===== src/rtl/boot_seq_pkg.sv =====
// ----------------------------------------------------------------------------
// boot_seq_pkg
// Types and constants shared by the boot/start sequencer and its helpers.
//   boot_state_t   : FSM state encoding (also exported on state_o for debug)
//   SP_REG_ADDR    : architectural register written with the initial stack
//                    pointer on every start (x2 / sp)
//   sat_inc8()     : saturating 8-bit increment used by the boot counter
// ----------------------------------------------------------------------------
package boot_seq_pkg;

  typedef enum logic [2:0] {
    POR_WAIT = 3'd0,
    IDLE     = 3'd1,
    START    = 3'd2,
    RUN      = 3'd3,
    HOLD     = 3'd4,
    RELEASE  = 3'd5
  } boot_state_t;

  localparam logic [4:0] SP_REG_ADDR    = 5'd2;
  localparam logic [7:0] BOOT_COUNT_MAX = 8'hFF;

  function automatic logic [7:0] sat_inc8(input logic [7:0] value);
    return (value == BOOT_COUNT_MAX) ? value : value + 8'd1;
  endfunction

endpackage : boot_seq_pkg


===== src/rtl/prio_addr_select.sv =====
// ----------------------------------------------------------------------------
// prio_addr_select
// Combinational priority encoder plus address mux. The lowest set index of
// req_i wins and its XLEN-wide slice of addr_i is returned.
//   req_i   [NUM_SRC]        : request vector, index 0 = highest priority
//   addr_i  [NUM_SRC*XLEN]   : per-source address, slice i for req_i[i]
//   valid_o                  : at least one request is set
//   addr_o  [XLEN]           : address of the winning source (0 when none)
// ----------------------------------------------------------------------------
module prio_addr_select #(
  parameter int XLEN    = 32,
  parameter int NUM_SRC = 2
) (
  input  logic [NUM_SRC-1:0]      req_i,
  input  logic [NUM_SRC*XLEN-1:0] addr_i,
  output logic                    valid_o,
  output logic [XLEN-1:0]         addr_o
);

  // NOTE: every signal assigned in always_comb gets a default first so that
  // no path leaves it unassigned, which would otherwise infer a latch.
  always_comb begin
    valid_o = 1'b0;
    addr_o  = '0;
    // Ascending scan; the first hit locks out the lower-priority sources.
    for (int i = 0; i < NUM_SRC; i++) begin
      if (req_i[i] && !valid_o) begin
        valid_o = 1'b1;
        addr_o  = addr_i[i*XLEN +: XLEN];
      end
    end
  end

endmodule : prio_addr_select


===== src/rtl/boot_start_sequencer.sv =====
// ----------------------------------------------------------------------------
// boot_start_sequencer
// CPU boot/start controller between the debug coprocessor (hardware loader)
// and the MCU core. Provides a power-on delay, prioritised start requesters,
// CPU reset hold/release sequencing, pending-start capture, stack-pointer
// initialisation and a saturating boot counter.
//   clk, reset_n       : clock, asynchronous active-low reset
//   cpu_reset_req      : level, holds the CPU in reset while high
//   start_req          : single-cycle start requests, index 0 highest priority
//   start_addr_in      : per-source start address, slice i for start_req[i]
//   cpu_reset_n_out    : CPU reset, active-low
//   start_pulse        : one-cycle start strobe
//   start_addr         : start address, stable until the next start
//   sp_we/waddr/wdata  : register-file write of the initial stack pointer
//   pending            : a start is latched and waiting for reset release
//   boot_count         : saturating count of issued start pulses
//   state_o            : current FSM state
// ----------------------------------------------------------------------------
module boot_start_sequencer
  import boot_seq_pkg::*;
#(
  parameter int              XLEN               = 32,
  parameter int              NUM_SRC            = 2,
  parameter int              POR_DELAY          = 4,
  parameter int              RELEASE_DELAY      = 2,
  parameter bit              AUTO_START         = 1'b1,
  parameter logic [XLEN-1:0] DEFAULT_START_ADDR = 32'h8000_0000,
  parameter logic [XLEN-1:0] DEFAULT_STACK_ADDR = 32'h8000_3FF0
) (
  input  logic                    clk,
  input  logic                    reset_n,
  input  logic                    cpu_reset_req,
  input  logic [NUM_SRC-1:0]      start_req,
  input  logic [NUM_SRC*XLEN-1:0] start_addr_in,
  output logic                    cpu_reset_n_out,
  output logic                    start_pulse,
  output logic [XLEN-1:0]         start_addr,
  output logic                    sp_we,
  output logic [4:0]              sp_waddr,
  output logic [XLEN-1:0]         sp_wdata,
  output logic                    pending,
  output logic [7:0]              boot_count,
  output logic [2:0]              state_o
);

  localparam int MAX_DELAY = (POR_DELAY > RELEASE_DELAY) ? POR_DELAY : RELEASE_DELAY;
  localparam int CNT_W     = $clog2(MAX_DELAY) + 1;

  localparam logic [CNT_W-1:0] POR_LAST = CNT_W'(POR_DELAY - 1);
  localparam logic [CNT_W-1:0] REL_LAST = CNT_W'(RELEASE_DELAY - 1);

  boot_state_t       state_q, state_d;
  logic [CNT_W-1:0]  cnt_q, cnt_d;
  logic              cpu_rst_n_q, cpu_rst_n_d;
  logic              pulse_q, pulse_d;
  logic [XLEN-1:0]   addr_q, addr_d;
  logic              pend_q, pend_d;
  logic [XLEN-1:0]   pend_addr_q, pend_addr_d;
  logic [7:0]        count_q, count_d;

  logic              req_valid;
  logic [XLEN-1:0]   req_addr;
  logic              capture_valid;
  logic [XLEN-1:0]   capture_addr;
  logic              launch;
  logic [XLEN-1:0]   launch_addr;

  prio_addr_select #(
    .XLEN    (XLEN),
    .NUM_SRC (NUM_SRC)
  ) u_select (
    .req_i   (start_req),
    .addr_i  (start_addr_in),
    .valid_o (req_valid),
    .addr_o  (req_addr)
  );

  // A request arriving this cycle overrides any older pending address.
  assign capture_valid = pend_q | req_valid;
  assign capture_addr  = req_valid ? req_addr : pend_addr_q;

  always_comb begin
    state_d     = state_q;
    cnt_d       = cnt_q;
    pend_d      = pend_q;
    pend_addr_d = pend_addr_q;
    addr_d      = addr_q;
    count_d     = count_q;
    launch      = 1'b0;
    launch_addr = addr_q;

    unique case (state_q)
      POR_WAIT: begin
        pend_d      = capture_valid;
        pend_addr_d = capture_addr;
        if (cnt_q == POR_LAST) begin
          cnt_d = '0;
          if (cpu_reset_req) begin
            state_d = HOLD;
          end else if (capture_valid) begin
            launch      = 1'b1;
            launch_addr = capture_addr;
          end else if (AUTO_START) begin
            launch      = 1'b1;
            launch_addr = DEFAULT_START_ADDR;
          end else begin
            state_d = IDLE;
          end
        end else begin
          cnt_d = cnt_q + CNT_W'(1);
        end
      end

      IDLE, START, RUN: begin
        if (cpu_reset_req) begin
          // Reset wins over a simultaneous request; the request is kept.
          state_d = HOLD;
          if (req_valid) begin
            pend_d      = 1'b1;
            pend_addr_d = req_addr;
          end
        end else if (req_valid) begin
          launch      = 1'b1;
          launch_addr = req_addr;
        end else if (state_q == START) begin
          state_d = RUN;
        end
      end

      HOLD: begin
        pend_d      = capture_valid;
        pend_addr_d = capture_addr;
        if (!cpu_reset_req) begin
          state_d = RELEASE;
          cnt_d   = '0;
        end
      end

      RELEASE: begin
        pend_d      = capture_valid;
        pend_addr_d = capture_addr;
        if (cpu_reset_req) begin
          state_d = HOLD;
        end else if (cnt_q == REL_LAST) begin
          cnt_d = '0;
          if (capture_valid) begin
            launch      = 1'b1;
            launch_addr = capture_addr;
          end else begin
            state_d = IDLE;
          end
        end else begin
          cnt_d = cnt_q + CNT_W'(1);
        end
      end

      default: begin
        state_d = IDLE;
        cnt_d   = '0;
      end
    endcase

    if (launch) begin
      state_d = START;
      addr_d  = launch_addr;
      pend_d  = 1'b0;
      count_d = sat_inc8(count_q);
    end
  end

  // Outputs are registered from the next state so they line up with state_q.
  assign cpu_rst_n_d = !((state_d == POR_WAIT) || (state_d == HOLD));
  assign pulse_d     = (state_d == START);

  // NOTE: sequential state uses non-blocking assignments so every register
  // samples the pre-edge values, independent of statement order.
  always_ff @(posedge clk or negedge reset_n) begin
    if (!reset_n) begin
      state_q     <= POR_WAIT;
      cnt_q       <= '0;
      cpu_rst_n_q <= 1'b0;
      pulse_q     <= 1'b0;
      addr_q      <= DEFAULT_START_ADDR;
      pend_q      <= 1'b0;
      pend_addr_q <= DEFAULT_START_ADDR;
      count_q     <= '0;
    end else begin
      state_q     <= state_d;
      cnt_q       <= cnt_d;
      cpu_rst_n_q <= cpu_rst_n_d;
      pulse_q     <= pulse_d;
      addr_q      <= addr_d;
      pend_q      <= pend_d;
      pend_addr_q <= pend_addr_d;
      count_q     <= count_d;
    end
  end

  assign cpu_reset_n_out = cpu_rst_n_q;
  assign start_pulse     = pulse_q;
  assign sp_we           = pulse_q;
  assign start_addr      = addr_q;
  assign sp_waddr        = SP_REG_ADDR;
  assign sp_wdata        = DEFAULT_STACK_ADDR;
  assign pending         = pend_q;
  assign boot_count      = count_q;
  assign state_o         = state_q;

endmodule : boot_start_sequencer


===== config.mk =====
export PLATFORM = asap7
export DESIGN_NAME = boot_start_sequencer
export DESIGN_NICKNAME = d
export VERILOG_FILES = /design/src/rtl/boot_seq_pkg.sv /design/src/rtl/prio_addr_select.sv /design/src/rtl/boot_start_sequencer.sv
export SDC_FILE = /design/constraint.sdc
export NUM_CORES = 1
export LEC_CHECK = 0
export BUFFER_PORTS_ARGS = -buffer_cell BUFx2_ASAP7_75t_R
export CAP_MARGIN = 20
export CORE_MARGIN = 1.5
export CORE_UTILIZATION = 40
export CORNER = TC
export CTS_BUF_LIST = BUFx8_ASAP7_75t_R
export CTS_CLUSTER_SIZE = 14
export DETAILED_ROUTE_END_ITERATION = 10
export PLACE_DENSITY = 0.65
export RECOVER_POWER = 50
export SETUP_SLACK_MARGIN = 2.0
export SLEW_MARGIN = 0
export SYNTH_ARGS = -nofsm -noshare
export SYNTH_HDL_FRONTEND = slang
export SYNTH_HIERARCHICAL = 1
export SYNTH_MINIMUM_KEEP_SIZE = 0
export SYNTH_SLANG_ARGS = --single-unit

===== constraint.sdc =====
# times in ps, capacitances in fF
create_clock -name clk -period 670 [get_ports clk]
set_clock_uncertainty 10 [all_clocks]
set_input_delay 67 -clock clk [delete_from_list [all_inputs] [get_ports clk]]
set_output_delay 67 -clock clk [all_outputs]
set_load 5 [all_outputs]

==> Yosys cells after proc, flatten, opt, wreduce, memory -nomap -nowiden <==
Cells that the tools add are included.
{ "classes": {"add_sub_neg": 2, "n_eq_ne": 21, "muxes": 44, "bitwise": 3, "n_reduce_logical": 16} }
{ "ops": {"columns": ["cell", "count"], "rows": [
  ["$mux W32", 12],
  ["$pmux W32 S3", 1],
  ["$pmux W32 S2", 1],
  ["$mux W3", 14],
  ["$pmux W3 S4", 2],
  ["$ne A2 B2 Y1 const B", 9],
  ["$eq A3 B2 Y1 const B", 4],
  ["$mux W1", 12],
  ["$eq A3 B3 Y1 const B", 3],
  ["$reduce_and A9 Y1", 1],
  ["$add A8 B1 Y8 const B", 1],
  ["$eq A8 B8 Y1 const B", 1],
  ["$eq A3 B1 Y1 const B", 2],
  ["$logic_not A3 Y1", 2],
  ["$ne A3 B3 Y1 const B", 2],
  ["$reduce_and A3 Y1", 2],
  ["$reduce_bool A3 Y1", 2],
  ["$reduce_or A3 Y1", 2],
  ["$reduce_and A2 Y1", 2],
  ["$add A3 B1 Y3 const B", 1],
  ["$pmux W1 S3", 1],
  ["$logic_not A1 Y1", 2],
  ["$not A1 Y1", 2],
  ["$pmux W1 S2", 1],
  ["4 further kinds", 4]
]} }
{ "word_totals": {"ff_bits": 81, "input_bits": 69, "word_cells": 94} }

==> Longest topological paths before layout <==
Gate-level depths: netlist of run 1.
{ "depth": {"depth_word": 13, "mapped_depth": 10, "depth_no_buf": 7} }

==> Cells and area by module <==
The synthesis of run 1 kept the hierarchy.
{ "modules_own_cells": {"columns": ["mod", "n_inst", "cells_each", "area_per_inst_um2"], "rows": [
  ["boot_start_sequencer", 1, 441, 66.193],
  ["prio_addr_select", 1, 108, 11.606]
]} }

==> Worst setup path after synthesis of run 1 <==
OpenSTA, ideal clock, no wires.
{ "synth_timing": {"path_type": "in2reg", "from": "input port start_req[1]", "to": "register count_q[4], in the netlist boot_count[4]", "setup_ps": 19.3, "arrival_time_ps": 354.8, "required_ps": 640.7, "slack_ps": 285.9, "stages": 8, "cell_sequence": "BUFx3 BUFx6f OR2x2 INVx1 AO211x2 AOI221x1 NAND2x2 OA22x2"} }
{ "synth_via": {"elab_chain_cells": 8, "elab_cells_between_ends": 10, "classes_between": "mux: 7; bitwise: 1; reduce/logical: 2"} }
{ "synth_lines": {"columns": ["item", "line_no", "source"], "rows": [
  ["start, declared", "boot_start_sequencer.sv:33", "input logic [NUM_SRC-1:0] start_req,"],
  ["$logic_and A1 B1 Y1 *", "prio_addr_select.sv:27", "if (req_i[i] && !valid_o) begin"],
  ["$mux W1 *", "prio_addr_select.sv:27", null],
  ["named net req_valid", "boot_start_sequencer.sv:61", "logic req_valid;"],
  ["$or A1 B1 Y1", "boot_start_sequencer.sv:79", "assign capture_valid = pend_q | req_valid;"],
  ["$mux W1", "boot_start_sequencer.sv:146", "if (capture_valid) begin"],
  ["$mux W1", "boot_start_sequencer.sv:144", "end else if (cnt_q == REL_LAST) begin"],
  ["$mux W1", "boot_start_sequencer.sv:142", "if (cpu_reset_req) begin"],
  ["$pmux W1 S3 *", "boot_start_sequencer.sv:92", "unique case (state_q)"],
  ["$reduce_and A2 Y1 (no source line) *", null, null],
  ["end signal, assigned", "boot_start_sequencer.sv:195", "count_q <= count_d;"],
  ["end, declared", "boot_start_sequencer.sv:59", "logic [7:0] count_q, count_d;"]
]} }
The timed path passes the listed nets; every way through them passes the cells marked *.
A chain may end at the register's enable or synchronous reset.

==> Worst setup path in the final report of run 1 <==
{ "layout_timing": {"from": "register state_q[2], in the netlist state_o[2]", "to": "register addr_q[3], in the netlist start_addr[3]"} }
{ "layout_via": {"elab_chain_cells": 4, "elab_cells_between_ends": 17, "classes_between": "eq/ne: 11; mux: 2; reduce/logical: 4"} }
{ "layout_lines": {"columns": ["item", "line_no", "source"], "rows": [
  ["start, declared", "boot_start_sequencer.sv:52", "boot_state_t state_q, state_d;"],
  ["start signal, assigned", "boot_start_sequencer.sv:188", "state_q <= state_d;"],
  ["$eq A3 B2 Y1 or $eq A3 B1 Y1 (tied branches)", "boot_start_sequencer.sv:92", null],
  ["$reduce_or A3 Y1", "boot_start_sequencer.sv:92", null],
  ["$pmux W1 S3, or another cell as far along", "boot_start_sequencer.sv:92", null],
  ["$reduce_and A9 Y1 (no source line)", null, null],
  ["end signal, assigned", "boot_start_sequencer.sv:192", "addr_q <= addr_d;"],
  ["end, declared", "boot_start_sequencer.sv:56", "logic [XLEN-1:0] addr_q, addr_d;"]
]} }
Parallel ways exist; a longest one is shown, timed or not.

==> summary.md, run 1 <==
| Metric | Value |
|---|---|
| Area Growth Syn to Fin | `15.7%` |
| Vias in the first global route | `5293` |
| FP Rows | `51` |
| Ports | `153` |
| Compound-Gate Fraction of Synth Area | `0.280` |
| CP Data Arrival Time | `503 ps` |
| Switching pwr | `0.000392 W` |
| RSZ-0062 raised after global routing | `false` |
| Post-synthesis cell type count | `40` |
| Clock latency on the worst-skew pair | `54 ps` |
| Yosys top cell area share | `0.395` |
| P per Cell Area | `9800 mW/mm2` |
| Dominant cells by area after synthesis | `DFFASRHQNx1 (39%), NAND2x1 (11%), AOI211x1 (7.0%)` |
| GPL Wtd Cong | `0.542` |
| Static Leak | `55.9 nW` |
| Layout cell share with drive strength beyond 1 | `0.336` |
| Diodes inserted | `0` |
| DR vias/cell | `6.61` |
| Seq cells post-synth | `81` |
| Fmax | `2.15 GHz` |
| Gate Count Post-Synth | `549` |
| Sequential Power Share | `0.358` |
| Clock H-tree levels | `3` |
| First-pass GRT wire length | `2.68 mm` |
| DR WL/cell | `2.06 um` |
| Post-Syn Area | `77.8 um2` |
| Routed WL | `1.71 mm` |
| Simple-Gate Fraction of Synth Area | `0.195` |
| Core Box Area | `192 um2` |
| Cts bufs inserted | `9` |
| First-pass DRT Iterations | `5` |
| Top-count cell post-synth | `NAND2x1` |
| Slew headroom | `0.289` |
| Final Max Slew Viols | `0` |
| Asr flop ratio synth | `1.00` |
| Seq/Total Area, Yosys | `0.395` |
| Final setup vio count | `0` |
| Port Buffers | `115` |
| CTS tree | `built` |
| Clock Path Buffers | `2` |
| Int Power | `0.000489 W` |
| Avg Inst Size Synth | `0.142 um2` |
| Peak supply drop | `2.98 mV` |
| GRT Overall Usage | `0.0724` |
| XOR/XNOR Fraction of Synth Area | `0.00412` |
| Die Area | `287 um2` |
| CP required | `708 ps` |
| Cts hold-fix bufs | `0` |
| Startpoint Class | `register` |
| Clock root buffer | `BUFx8` |
| Min-Delay Path Class | `input port to register` |
| Detail Route Antenna Nets | `0` |
| Largest family of logic cells by synthesized area | `compound AO/OA/AOI/OAI gates` |
| Dpl hpwl | `1.25 mm` |
| Worst setup margin | `204 ps` |
| Final TNS setup | `0 ps` |
| Top FF cell, synth | `DFFASRHQNx1` |
| CTS clock-pin slew for the worst setup and hold paths | `16 ps` |
| Setup Crit Path Kind | `register to register` |
| Post-layout min period | `466 ps` |
| Hold Vio Cnt, Final | `0` |
| Fin Hold WS | `42.8 ps` |
| Yosys top cell by area | `DFFASRHQNx1` |
| Die height | `16.9 um` |
| Outcome | `finished clean` |
| Vias | `5482` |
| Gate power share | `0.518` |
| Setup Fix Bufs, Post-CTS | `0` |
| Fin crit share | `0.695` |
| Largest net degree at the start of global routing | `65` |
| Top cells by count, synth | `NAND2x1 (97), DFFASRHQNx1 (81), BUFx2 (60)` |
| Remaining DRCs | `0` |
| CTS Sinks | `81` |
| Overall die width | `16.9 um` |
| Grt total ovfl | `0` |
| Clock share of power | `0.124` |
| Measured slew at the worst slew-check pin | `227 ps` |
| Max-Cap Viols | `0` |
| Adder-cell share of the synthesized area | `0` |
| Syn. warnings | `33` |
| Initial DRC Count | `96` |
| Cts repair resizes | `0` |
| Starting density of the core | `0.406` |
| Place WS | `207 ps` |
| Setup crit end kind | `register` |
| Final #Nets | `791` |
| Max FO, Critical Path | `28` |
| Sw frac | `0.445` |
==> cells by family (layout without fill, tap and decap cells) <==
family          after synthesis  in the layout
compound gates              170            170
xor+xnor                      2              2
buf+inv                     130            192
flops                        81             81
other cells                   2            118
simple gates                164            164
==> cell usage in the layout (no fill, tap or decap), types with 31 or more instances in the layout <==
cell         instances
BUFx2              116
NAND2x1             97
TIEHIx1             93
DFFASRHQNx1         81
INVx1               50
OA21x2              44
OAI21x1             34
OR2x2               33
AOI22x1             32
AOI211x1            31
==> worst max-delay path, cell delays in order (launching register included) <==
cell         delay (ps)
DFFASRHQNx1         103
INVx3                37
AND3x4               39
AOI221x1             56
NAND2x2             117
BUFx3                61
AOI22x1              17
==> metal layers <==
| metal | wire length, um | vias to the layer above | global-route usage |
|---|---|---|---|
| M1 | - | 2028 | - |
| M2 | 619 | 2994 | 0.157 |
| M3 | 832 | 357 | 0.144 |
| M4 | 166 | 103 | 0.0249 |
| M5 | 93 | 0 | 0.0279 |
| M6 | 0 | 0 | 0 |
| M7 | 0 | - | 0 |
==> flip-flops by register name (all words and copies together) (netlist names) <==
name and flops:
cnt_q 3, sp_we 1, pending 1, cpu_reset_n_out 1, pend_addr_q 32, boot_count 8
state_o 3, start_addr 32
==> power by group through the flow <==
stage | clock [W] | sequential [W] | combinational [W]
after global routing | 0.000115 | 0.000321 | 0.000479
after floorplan | 0 | 0.000304 | 0.000401
after detailed placement | 0 | 0.000319 | 0.000460
after CTS | 0.000111 | 0.000316 | 0.000461
after global placement | 0 | 0.000318 | 0.000454
final | 0.000110 | 0.000316 | 0.000457
==> metrics by stage <==
| step | total power, W | utilization | instances | cell area (um2) |
|---|---|---|---|---|
| 2_1_floorplan | 0.000706 | - | 665 | 82.9 |
| 3_3_place_gp | 0.000771 | 0.457 | 811 | 87.6 |
| 3_5_place_dp | 0.000779 | 0.461 | 813 | 88.5 |
| 4_1_cts | 0.000888 | 0.473 | 829 | 90.7 |
| 5_1_grt | 0.000916 | 0.469 | 829 | 90.0 |
| 6_report | 0.000882 | 0.469 | 829 | 90.0 |
==> cell type report <==
| type | instances | area [um2] |
|---|---|---|
| fill | 1012 | 102 |
| multi-input combinational | 336 | 37.4 |
| sequential | 81 | 30.7 |
| timing repair buffer | 122 | 9.04 |
| tie | 118 | 5.16 |
| tap | 102 | 2.97 |
| inverter | 54 | 2.49 |
| clock buffer | 11 | 1.92 |
| clock inverter | 5 | 0.350 |
==> path summary, 6_finish.rpt <==
check                                   to           start  slack (ps)  cells past startpoint
max reg2reg                  start_addr[3]      state_o[2]         204                      6
min in group asynchronous    boot_count[3]         reset_n          47                      2
min                             state_o[0]   cpu_reset_req          43                      3
min reg2reg                 start_addr[17]  start_addr[17]          47                      1
max                          start_addr[3]      state_o[2]         204                      6
max in group asynchronous  pend_addr_q[31]         reset_n         394                      3
(Power assumes the default switching activity.)
==> run 2, diff against run 1 <==
--- a/config.mk
+++ b/config.mk
@@ -13,7 +13,7 @@
 export CTS_BUF_LIST = BUFx8_ASAP7_75t_R
 export CTS_CLUSTER_SIZE = 14
 export DETAILED_ROUTE_END_ITERATION = 10
-export PLACE_DENSITY = 0.65
+export PLACE_DENSITY = 0.67
 export RECOVER_POWER = 50
 export SETUP_SLACK_MARGIN = 2.0
 export SLEW_MARGIN = 0
==> constraint.sdc (replaced) <==
# times in ps, capacitances in fF
create_clock -name clk -period 410 [get_ports clk]
set_clock_uncertainty 10 [all_clocks]
set_input_delay 41 -clock clk [delete_from_list [all_inputs] [get_ports clk]]
set_output_delay 41 -clock clk [all_outputs]
set_load 5 [all_outputs]
==> run 2 against run 1 <==
Compared with the run above:
- sequential share of layout area down 0.20 points
- combinational power up 68%
- global-route usage about the same
- total power up 63%
- largest power group unchanged
- highest routed layer unchanged
==> summary.md, run 2 (synthesis gave the netlist of run 1 again) <==
| Metric | Value |
|---|---|
| CTS tree | `built` |
| Slew headroom | `0.304 (+0.0143)` |
| Cts hold-fix bufs | `0 (unchanged)` |
| Critical Path Max Stage Delay | `89 ps (-28 ps)` |
| Layout cell share with drive strength beyond 1 | `0.336 (+0.000440)` |
| Register-to-Register Path Depth | `6 (unchanged)` |
| WL M4 | `149 um (-10%)` |
| Max FO, Critical Path | `36 (+29%)` |
| Starting density of the core | `0.406 (unchanged)` |
| Core Box Area | `192 um2 (unchanged)` |
| Remaining DRCs | `0 (unchanged)` |
| Fin Hold WS | `7.47 ps (-35.3 ps)` |
| CTS Sinks | `81 (unchanged)` |
| Clock latency on the worst-skew pair | `54 ps (about the same)` |
| Grt total ovfl | `0 (unchanged)` |
| Hold Vio Cnt, Final | `0 (unchanged)` |
| Most frequent cells in the layout | `BUFx2 (116), NAND2x1 (97), TIEHIx1 (93), DFFASRHQNx1 (81), INVx1 (53)` |
| Clock Path Buffers | `2 (unchanged)` |
| Post-layout min period | `367 ps (-98.9 ps)` |
| Final TNS setup | `0 ps (unchanged)` |
| Die height | `16.9 um (unchanged)` |
| Cts repair resizes | `0 (unchanged)` |
| Startpoint Class | `register` |
| Final Max Slew Viols | `0 (unchanged)` |
| Multi-input logic area | `37.4 um2 (unchanged)` |
| GRT Overall Usage | `0.0724 (about the same)` |
| Setup crit start | `state_o[1]` |
| Crit-path cells | `BUFx3 > AND3x4 > AOI221x1 > NAND2x2 > BUFx6f > OA21x2` |
| Final #Nets | `797 (+0.76%)` |
| First-pass DRT Iterations | `3 (-2)` |
| CTS clock-pin slew for the worst setup and hold paths | `17 ps (about the same)` |
| Final setup vio count | `0 (unchanged)` |
| DR vias/cell | `6.52 (-1.4%)` |
| Most common cell after layout, fill and taps aside | `BUFx2` |
| Critical R2R Capture | `start_addr[31]` |
| Fin crit share | `0.895 (+0.200)` |
| Vias in the first global route | `5347 (+1.0%)` |
| Crit path to | `start_addr[31]` |
| Peak supply drop | `4.35 mV (+46%)` |
| CP Data Arrival Time | `393 ps (-111 ps)` |
| Detail Route Antenna Nets | `0 (unchanged)` |
| Area Growth Syn to Fin | `16.4%` |
| Dpl hpwl | `1.27 mm (+1.3%)` |
| GPL Wtd Cong | `0.535 (-1.2%)` |
| Static Leak | `56.7 nW (+1.6%)` |
| Ports | `153 (unchanged)` |
| CP max-delay cell | `DFFASRHQNx1` |
| Cts bufs inserted | `9 (unchanged)` |
| M3 WL | `863 um (+3.7%)` |
| Vias | `5439 (-0.78%)` |
| Final Core Density | `0.472 (+0.00274)` |
| RSZ-0062 raised after global routing | `false` |
| Fmax | `2.72 GHz (+27%)` |
| Setup crit end kind | `register` |
| Clock root buffer | `BUFx8` |
| Clock H-tree levels | `3 (unchanged)` |
| CP required | `436 ps (-272 ps)` |
| Measured slew at the worst slew-check pin | `223 ps (-4.57 ps)` |
| Overall die width | `16.9 um (unchanged)` |
| Routed WL | `1.70 mm (-0.47%)` |
| Max-Cap Viols | `0 (unchanged)` |
| Min-Delay Path Class | `input port to asynchronous set/reset pin` |
| Initial DRC Count | `117 (+22%)` |
| First-pass GRT wire length | `2.68 mm (+0.11%)` |
| Setup Fix Bufs, Post-CTS | `0 (unchanged)` |
| Register area | `30.7 um2 (unchanged)` |
| Port Buffers | `115 (unchanged)` |
| Largest net degree at the start of global routing | `65 (unchanged)` |
| RR Startpoint | `state_o[1]` |
| WL M2 | `609 um (-1.6%)` |
| Setup Crit Path Kind | `register to register` |
| Diodes inserted | `0 (unchanged)` |
| P per Cell Area | `15900 mW/mm2 (+62%)` |
| Outcome | `finished clean` |
| Fillcell total | `978 (-3.4%)` |
| Worst R2R Setup Slack | `43 ps (-161 ps)` |
| FP Rows | `51 (unchanged)` |
| DR WL/cell | `2.04 um (-1.1%)` |
| Die Area | `287 um2 (unchanged)` |
[run 2: cell types whose count changed in the layout (fill, tap and decap cells not counted), sizes merged]
cell,change
INV,+1
BUF,+4
[run 2: through the flow]
step           instances  area [um2]  setup WS (ps)  total power [W]
6_report             834        90.5           43.0          0.00144
5_1_grt              834        90.5           32.1          0.00149
4_1_cts              834        90.6           47.9          0.00144
3_5_place_dp         819        88.6           48.5          0.00129
3_3_place_gp         819        88.6           51.9          0.00128
2_1_floorplan        665        82.9           51.9          0.00115
[run 2: final cells by class]
class,instances,area share
clock buffers,9,0.0174
clock inverters,6,0.00387
multi-input cells,336,0.413
repair buffers,128,0.110
tie cells,118,0.0570
well taps,102,0.0329
inverters,54,0.0275
flip-flops and latches,81,0.339
[run 2: how the worst min path moves through the flow]
stage                         startpoint               to  slack (ps)  depth (start not counted)
after detailed placement  start_addr[10]   start_addr[10]          47                          1
final                            reset_n    boot_count[1]           7                          1
after global routing             reset_n    boot_count[0]          12                          1
after floorplan                  reset_n  pend_addr_q[31]           4                          0
after CTS                        reset_n    boot_count[1]          12                          1
after global placement     start_addr[5]    start_addr[5]          47                          1
[run 2: layer usage]
layer / part of all wire / up-vias / global-route usage
M7: 0 / - / 0
M6: 0 / 0 / 0
M5: 0.047 / 0 / 0.0216
M4: 0.088 / 91 / 0.0270
M3: 0.51 / 347 / 0.150
M2: 0.36 / 2962 / 0.154
M1: - / 2039 / -
[run 2: critical path, delay by kind of cell (launching register included)]
family / cells / cell delay, ps
compound gates: 2 / 93
flops: 1 / 89
buf+inv: 2 / 82
simple gates: 2 / 61
[run 2: where the power goes]
| part | switching [W] | internal (W) |
|---|---|---|
| Sequential | 0.0000984 | 0.000412 |
| Combinational | 0.000461 | 0.000306 |
| Clock | 0.0000806 | 0.0000786 |
| Total | 0.000640 | 0.000796 |
